File: src/rtl/mem_arbiter.sv
// Two-master arbiter for the single data-memory port: core MEM stage vs debug/loader.
// Core has priority; a starvation counter forces a one-cycle debug grant.
module mem_arbiter #(
    parameter int XLEN       = 32,
    parameter int AW         = 32,
    parameter int STARVE_MAX = 4
) (
    input  logic            clock,
    input  logic            reset,

    input  logic            core_req,
    input  logic            core_wren,
    input  logic [AW-1:0]   core_addr,
    input  logic [XLEN-1:0] core_wdata,
    input  logic [3:0]      core_byteena,
    output logic            core_stall,
    output logic [XLEN-1:0] core_rdata,

    input  logic            dbg_req,
    input  logic            dbg_wren,
    input  logic [AW-1:0]   dbg_addr,
    input  logic [XLEN-1:0] dbg_wdata,
    output logic            dbg_gnt,
    output logic            dbg_rvalid,
    output logic [XLEN-1:0] dbg_rdata,

    output logic [AW-1:0]   mem_address,
    output logic [XLEN-1:0] mem_data,
    output logic [3:0]      mem_byteena,
    output logic            mem_wren,
    input  logic [XLEN-1:0] mem_q
);

    localparam logic [3:0] STARVE_LIM = 4'(STARVE_MAX);

    logic [3:0] starve_cnt;
    logic [3:0] starve_eff;
    logic       dbg_win;
    logic       core_win;
    logic       rd_valid;
    logic       rd_dbg;
    logic       dbg_ret;

    // The reset cycle arbitrates as if the counter were already cleared.
    assign starve_eff = reset ? 4'd0 : starve_cnt;

    assign dbg_win  = dbg_req && (!core_req || (starve_eff == STARVE_LIM));
    assign core_win = core_req && !dbg_win;

    assign dbg_gnt    = dbg_win;
    assign core_stall = core_req && dbg_win;

    always_comb begin
        mem_address = '0;
        mem_data    = '0;
        mem_byteena = 4'h0;
        mem_wren    = 1'b0;
        unique case (1'b1)
            dbg_win: begin
                mem_address = dbg_addr;
                mem_data    = dbg_wdata;
                mem_byteena = 4'hF;
                mem_wren    = dbg_wren;
            end
            core_win: begin
                mem_address = core_addr;
                mem_data    = core_wdata;
                mem_byteena = core_byteena;
                mem_wren    = core_wren;
            end
            default: begin
            end
        endcase
    end

    always_ff @(posedge clock) begin
        if (reset) begin
            starve_cnt <= 4'd0;
        end else if (dbg_win || !dbg_req) begin
            starve_cnt <= 4'd0;
        end else if (starve_cnt != STARVE_LIM) begin
            starve_cnt <= starve_cnt + 4'd1;
        end
    end

    // Remember who issued the load so next cycle's mem_q goes to them.
    always_ff @(posedge clock) begin
        if (reset) begin
            rd_valid <= 1'b0;
            rd_dbg   <= 1'b0;
        end else begin
            rd_valid <= (dbg_win && !dbg_wren) || (core_win && !core_wren);
            rd_dbg   <= dbg_win;
        end
    end

    // Gating with reset drops a debug read whose return lands in a reset cycle.
    assign dbg_ret    = rd_valid && rd_dbg && !reset;
    assign dbg_rvalid = dbg_ret;
    assign dbg_rdata  = dbg_ret ? mem_q : '0;
    assign core_rdata = dbg_ret ? '0 : mem_q;

endmodule

File: config.mk
export PLATFORM = asap7
export DESIGN_NAME = mem_arbiter
export DESIGN_NICKNAME = d
export VERILOG_FILES = /design/src/rtl/mem_arbiter.sv
export SDC_FILE = /design/constraint.sdc
export NUM_CORES = 1
export LEC_CHECK = 0
export ABC_AREA = 1
export ABC_CLOCK_PERIOD_IN_PS = 320
export BUFFER_PORTS_ARGS = -buffer_cell BUFx4_ASAP7_75t_R
export CORE_AREA = 1 1 10.4 10.6
export CORNER = TC
export DETAILED_ROUTE_END_ITERATION = 10
export DIE_AREA = 0 0 11.4 11.6
export GPL_ROUTABILITY_DRIVEN = 0
export PLACE_DENSITY = 0.81
export SLEW_MARGIN = 5
export SYNTH_ARGS = -nofsm -noshare
export SYNTH_HDL_FRONTEND = slang
export SYNTH_SLANG_ARGS = --single-unit
File: constraint.sdc
# times in ps, capacitances in fF
create_clock -name clock -period 320 [get_ports clock]
set_clock_uncertainty 15 [all_clocks]
set_input_delay 64 -clock clock [delete_from_list [all_inputs] [get_ports clock]]
set_output_delay 64 -clock clock [all_outputs]
set_load 0.5 [all_outputs]
==> summary.md, run 1 <==
| Metric | Value |
|---|---|
| Run status | `finished with violations` |
| Failing checks | `negative setup slack` |
| Gate power share | `83.4%` |
| WHS | `29.72 ps` |
| Int Power | `0.1617 mW` |
| Hold Path Depth | `2` |
| Clock latency on the worst-skew pair | `36 ps` |
| Worst R2R Path Depth | `9` |
| Critical path's top delay family | `buffers and inverters` |
| Detailed Route Iter0 Violations | `32` |
| Row count | `35` |
| Total CTS buffers | `3` |
| Via/cell ratio | `5.638` |
| I/O pin cnt | `306` |
| Synth cell types | `17` |
| Post-route ant nets | `0` |
| Max frequency | `2899 MHz` |
| Sw Share | `33.97%` |
| Vias in the first global route | `4034` |
| Syn Area/Cell | `0.08864 um2` |
| Area of the core | `88.28 um2` |
| CP startpoint kind | `register` |
| CP endpoint kind | `output pin` |
| Cells after Synth | `326` |
| CTS tree | `built` |
| Critical path depth in cells | `8` |
| HPWL after DPL | `1270 um` |
| H-tree depth | `1` |
| Largest net degree at the start of global routing | `41` |
| Combinational family with the most area after synthesis | `simple AND/OR/NAND/NOR gates` |
| Share of layout cells above drive strength 1 | `72.13%` |
| Die width | `11.40 um` |
| Wirelength per Cell | `2.237 um` |
| Max-cap violation count | `0` |
| Die area | `132.2 um2` |
| Starting density of the core | `32.73%` |
| Crit-path cells | `NAND2x2, NOR2x2, AOI21x1, BUFx6f, BUFx12f, NAND2x1, OAI21x1, BUFx4` |
| CTS clk-pin slew, worst paths | `12 ps` |
| Leak | `79.01 nW` |
| Slack of the critical path | `-24.89 ps` |
| Final Core Density | `80.36%` |
| Pwr Density | `3453 nW/um2` |
| Antenna diodes | `0` |
| Slew HR | `77.56%` |
| Mapped cell area | `28.90 um2` |
| DRT Pass-1 Iters | `3` |
| Most frequent cells in the layout | `BUFx4, INVx1, OAI21x1` |
| Unrepaired setup endpoints after global routing | `yes` |
| Pre-CTS setup slack | `-12.88 ps` |
| Synth warn | `1` |
| Req. time, crit path | `241 ps` |
| Placement Cell Area | `61.92 um2` |
| Buf+Inv Stages, Crit Path | `3` |
| Critical path class | `register to output pin` |
| Simple-gate share of the synthesized area | `45.66%` |
| Design area | `70.95 um2` |
| Post-synthesis adder-cell area fraction | `0%` |
| Most common cell after layout, fill and taps aside | `BUFx4` |
| Port bufs | `305` |
| CP max-delay cell | `DFFHQNx1` |
| Slew Limit Fails | `0` |
| GR Overflow Total | `0` |
| CP Max Fanout | `6` |
| Post-Syn Nets | `496` |
| Via count | `4076` |
| Final period util | `107.8%` |
| Fillers | `424` |
| Clock root buffer | `BUFx2` |
| Part of the power in registers | `9.5%` |
| Xor and xnor area share after synthesis | `1.110%` |
| Setup-failing EPs final | `70` |
| Clock power share | `7.1%` |
| Switching pwr | `0.08322 mW` |
| GRT Util Overall | `13.27%` |
| DRT Wirelength | `1617 um` |
| Sequential share of the synthesized area | `6.054%` |
| Final setup TNS | `-1279 ps` |
| Worst min path class | `input port to register` |
| First-pass GRT wire length | `2213 um` |
| Critical path's largest stage delay | `63 ps` |
| Clock sink count | `6` |
| VDD IR max | `1119 uV` |
| Post-route minimum period | `344.9 ps` |
| Area Growth Syn to Fin | `145.5%` |
| Nets | `825` |
| Measured slew at the worst slew-check pin | `71.80 ps` |
| Post-synthesis compound-gate area fraction | `29.06%` |
| WP data arrival | `266 ps` |
| Clk buf depth | `2` |
| Die Span Y | `11.60 um` |
| Drc violations | `0` |
| Hold Vio Cnt, Final | `0` |
| Register bit total from synthesis | `6` |
[sequential cells by signal (all words and copies together) (netlist names)]
name / cells
rd_dbg: 1
rd_valid: 1
starve_cnt: 4
[kinds of logic (layout without fill, tap and decap cells)]
logic type	after synthesis	in the layout
buffers and inverters	98	425
DFF	6	6
and+or+nand+nor	148	148
AOI/OAI and AO/OA	72	72
xor gates and xnor gates	2	2
[worst paths after layout]
kind	startpoint	end	slack (ps)
min reg2reg	starve_cnt[3]$_SDFFE_PP0P_	starve_cnt[3]$_SDFFE_PP0P_	69
max	starve_cnt[1]$_SDFFE_PP0P_	mem_address[17]	-25
min	dbg_wren	rd_valid$_SDFF_PP0_	30
max reg2reg	starve_cnt[0]$_SDFFE_PP0P_	rd_valid$_SDFF_PP0_	51
[Yosys cell counts, drive strengths merged]
master,count,area [um2]
INV,78,3.455
XOR2,1,0.1604
OAI21,71,8.281
NOR2,8,0.6998
DFFHQN,6,1.750
XNOR2,1,0.1604
AND3,2,0.1750
NAND2,71,6.386
AOI21,1,0.1166
OR3,2,0.1750
AND2,64,5.599
BUF,20,1.779
NOR3,1,0.1604
[power groups by stage]
stage / Sequential, mW / Clock [mW] / Combinational, mW
after detailed placement: 0.0239 / 0 / 0.170
final: 0.0233 / 0.0174 / 0.204
after global placement: 0.0239 / 0 / 0.169
after CTS: 0.0233 / 0.0176 / 0.182
after floorplan: 0.0239 / 0 / 0.0568
after global routing: 0.0233 / 0.0188 / 0.212
[stage by stage]
stage                     std cells  power, mW
after floorplan                 326    0.08068
after global placement          693     0.1925
after detailed placement        693     0.1939
after CTS                       707     0.2226
after global routing            723     0.2536
final                           723     0.2450
[routing by layer]
layer,track usage [%],wire (um),vias up
M4,11.20,293,154
M2,22.43,449,1914
M3,24.61,713,393
M5,7.601,160,4
M7,0,0,-
M6,0,0,0
M1,-,-,1611
[final cells by class]
| class | instances | area, um2 | area share (%) |
|---|---|---|---|
| tap | 70 | 2.041 | 2.877 |
| inverter | 78 | 3.455 | 4.871 |
| clock buffer | 3 | 0.2187 | 0.3083 |
| sequential | 6 | 1.750 | 2.466 |
| timing repair buffer | 344 | 38.53 | 54.32 |
| multi-input combinational | 222 | 24.95 | 35.16 |
[timing repair]
action	in CTS	in global routing
gates cloned	4	9
pin swaps	4	46
endpoints found under the setup margin	70	70
setup buffers	7	7
gates resized for setup	60	88
hold buffers	0	0
(Power assumes the default switching activity.)
==> run 2: changes to the inputs <==
--- a/config.mk
+++ b/config.mk
@@ -6,7 +6,7 @@
 export NUM_CORES = 1
 export LEC_CHECK = 0
 export ABC_AREA = 1
-export ABC_CLOCK_PERIOD_IN_PS = 320
+export ABC_CLOCK_PERIOD_IN_PS = 360
 export BUFFER_PORTS_ARGS = -buffer_cell BUFx4_ASAP7_75t_R
 export CORE_AREA = 1 1 10.4 10.6
 export CORNER = TC
==> constraint.sdc (replaced) <==
# times in ps, capacitances in fF
create_clock -name clock -period 360 [get_ports clock]
set_clock_uncertainty 15 [all_clocks]
set_input_delay 72 -clock clock [delete_from_list [all_inputs] [get_ports clock]]
set_output_delay 72 -clock clock [all_outputs]
set_load 0.5 [all_outputs]
==> run 2 against run 1 <==
Against the previous run: cell area down 11%; global-route usage down 0.68 points; worst setup slack better by 34 ps; count of clock-buffer cells in the layout unchanged; largest cell class unchanged; the flow now finishes without violations; non-clock buffer count down 20; critical path depth up 1; core utilization down 9.1 points; flip-flop and latch count unchanged.
==> summary.md, run 2 (synthesized netlist as in run 1, its figures left out) <==
| Metric | Value |
|---|---|
| Run status | `finished, final reports clean` |
| GR Overflow Total | `0 (unchanged)` |
| Clk buf depth | `2 (unchanged)` |
| Die area | `132.2 um2 (unchanged)` |
| Critical path's largest stage delay | `56 ps (-7 ps)` |
| Via/cell ratio | `5.474 (-2.9%)` |
| Share of layout cells above drive strength 1 | `63.35% (-8.8 points)` |
| CP Max Fanout | `12 (+6)` |
| Slew Limit Fails | `0 (unchanged)` |
| WP data arrival | `264 ps (-2 ps)` |
| Part of the power in registers | `11.0% (+1.5 points)` |
| Measured slew at the worst slew-check pin | `70.53 ps (-1.277 ps)` |
| HPWL after DPL | `1281 um (+0.88%)` |
| Placement Cell Area | `61.48 um2 (-0.71%)` |
| Critical path's top delay family | `buffers and inverters` |
| CTS Hold Bufs | `0 (unchanged)` |
| Placed Cells | `692 (-0.14%)` |
| Largest regs | `starve_cnt (4), rd_dbg (1), rd_valid (1)` |
| Wirelength per Cell | `1.980 um (-11%)` |
| Detailed Route Iter0 Violations | `29 (-9.4%)` |
| Row count | `35 (unchanged)` |
| Die width | `11.40 um (unchanged)` |
| Final Core Density | `71.31% (-9.1 points)` |
| Via count | `3848 (-5.6%)` |
| Final setup TNS | `0 ps (+1279 ps)` |
| Die Span Y | `11.60 um (unchanged)` |
| VDD IR max | `902.1 uV (-19%)` |
| CTS clk-pin slew, worst paths | `12 ps (about the same)` |
| Slew HR | `77.96% (+0.40 points)` |
| CP startpoint kind | `register` |
| Wire length on M4 | `281 um (-4.1%)` |
| Clock sink count | `6 (unchanged)` |
| CTS tree | `built` |
| DRT Pass-1 Iters | `4 (+1)` |
| Critical path class | `register to output pin` |
| CP endpoint kind | `output pin` |
| Antenna diodes | `0 (unchanged)` |
| Nets | `805 (-2.4%)` |
| GRT Util Overall | `12.58% (-0.68 points)` |
| Area Growth Syn to Fin | `117.9%` |
| Leak | `67.48 nW (-15%)` |
| Most common cell after layout, fill and taps aside | `BUFx4` |
| Int Power | `0.1288 mW (-20%)` |
| Unrepaired setup endpoints after global routing | `yes` |
| CP max-delay cell | `DFFHQNx1` |
| Largest net degree at the start of global routing | `33 (-20%)` |
| Clock latency on the worst-skew pair | `35 ps (about the same)` |
| WHS | `38.32 ps (+8.592 ps)` |
| Starting density of the core | `32.73% (unchanged)` |
| Port bufs | `305 (unchanged)` |
| DRT M2 WL | `395 um (-12%)` |
| Final Non-Filler Cells | `703 (-2.8%)` |
| Post-route minimum period | `351.2 ps` |
| Clock power share | `7.9% (+0.8 points)` |
| Drc violations | `0 (unchanged)` |
| Vias in the first global route | `3904 (-3.2%)` |
| Pwr Density | `2986 nW/um2 (-14%)` |
| Total CTS buffers | `3 (unchanged)` |
| H-tree depth | `1 (unchanged)` |
| Gate power share | `81.0% (-2.4 points)` |
| Most frequent cells in the layout | `BUFx4, INVx1, OAI21x1` |
| Req. time, crit path | `273 ps (+32 ps)` |
| Design area | `62.96 um2 (-11%)` |
| Sw Share | `31.42% (-2.6 points)` |
| Switching pwr | `0.05905 mW (-29%)` |
| Clock root buffer | `BUFx2` |
| Max-cap violation count | `0 (unchanged)` |
| Most flops, register | `starve_cnt` |
| Buf+Inv Stages, Crit Path | `4 (+1)` |
| Final period util | `97.56%` |
| Post-route ant nets | `0 (unchanged)` |
| I/O pin cnt | `306 (unchanged)` |
| Crit-path cells | `INVx2, NAND2x2, NOR2x2, AOI21x1, BUFx6f, BUFx10, NAND2x1, OAI21x1, BUFx4` |
| Setup-failing EPs final | `0 (-100%)` |
| Max frequency | `2847 MHz` |
| Area of the core | `88.28 um2 (unchanged)` |
| Worst min path class | `input port to register` |
| Hold Vio Cnt, Final | `0 (unchanged)` |
| First-pass GRT wire length | `2120 um (-4.2%)` |
| WL M3 | `585 um (-18%)` |
| DRT Wirelength | `1392 um (-14%)` |
| Max FFs per register | `4 (unchanged)` |
-- run 2: changes by cell type in the layout (fill, tap and decap cells not counted), sizes merged --
cell,previous run,this run
BUF,347,327
-- run 2: per-layer routing --
layer  track usage, %  vias to the layer above  share of wire [%]
M3              23.18                      376                 42
M6                  0                        0                  0
M7                  0                        -                  0
M1                  -                     1571                  -
M2              21.73                     1767                 28
M5              5.545                        0                9.3
M4              11.91                      134                 20
-- run 2: power by group through the flow --
stage,Sequential [mW],Combinational [mW],Clock (mW)
final,0.0207,0.152,0.0149
after CTS,0.0208,0.151,0.0152
after detailed placement,0.0213,0.150,0
after floorplan,0.0213,0.0505,0
after global placement,0.0213,0.149,0
after global routing,0.0207,0.159,0.0160
-- run 2: final cells by class --
class	count	area, um2
repair buffers	324	33.46
fillers	503	25.33
multi-input cells	222	22.03
inverters	78	3.455
well taps	70	2.041
flip-flops and latches	6	1.750
clock buffers	3	0.2187
-- run 2: through the flow --
step                      setup slack, ps  power, mW
final                               8.773     0.1880
after global routing               -2.535     0.1959
after CTS                         -0.8393     0.1869
after detailed placement            6.576     0.1711
after global placement              9.591     0.1699
after floorplan                     68.71    0.07172
-- run 2: what timing repair did --
action                     in CTS  in global routing
pin swaps                       0                  2
gates cloned                    0                  2
setup endpoints to repair      43                 70
gates resized for setup         6                  8
setup buffers                   0                  6
hold endpoints to repair        0                  0
-- run 2: final timing paths --
path / start / to / depth (start not counted) / slack [ps]
worst min-delay path: dbg_wren / rd_valid$_SDFF_PP0_ / 2 / 38
worst min register to register: starve_cnt[0]$_SDFFE_PP0P_ / starve_cnt[0]$_SDFFE_PP0P_ / 2 / 67
worst max register to register: starve_cnt[3]$_SDFFE_PP0P_ / starve_cnt[0]$_SDFFE_PP0P_ / 6 / 131
worst max-delay path: starve_cnt[2]$_SDFFE_PP0P_ / mem_data[10] / 9 / 9
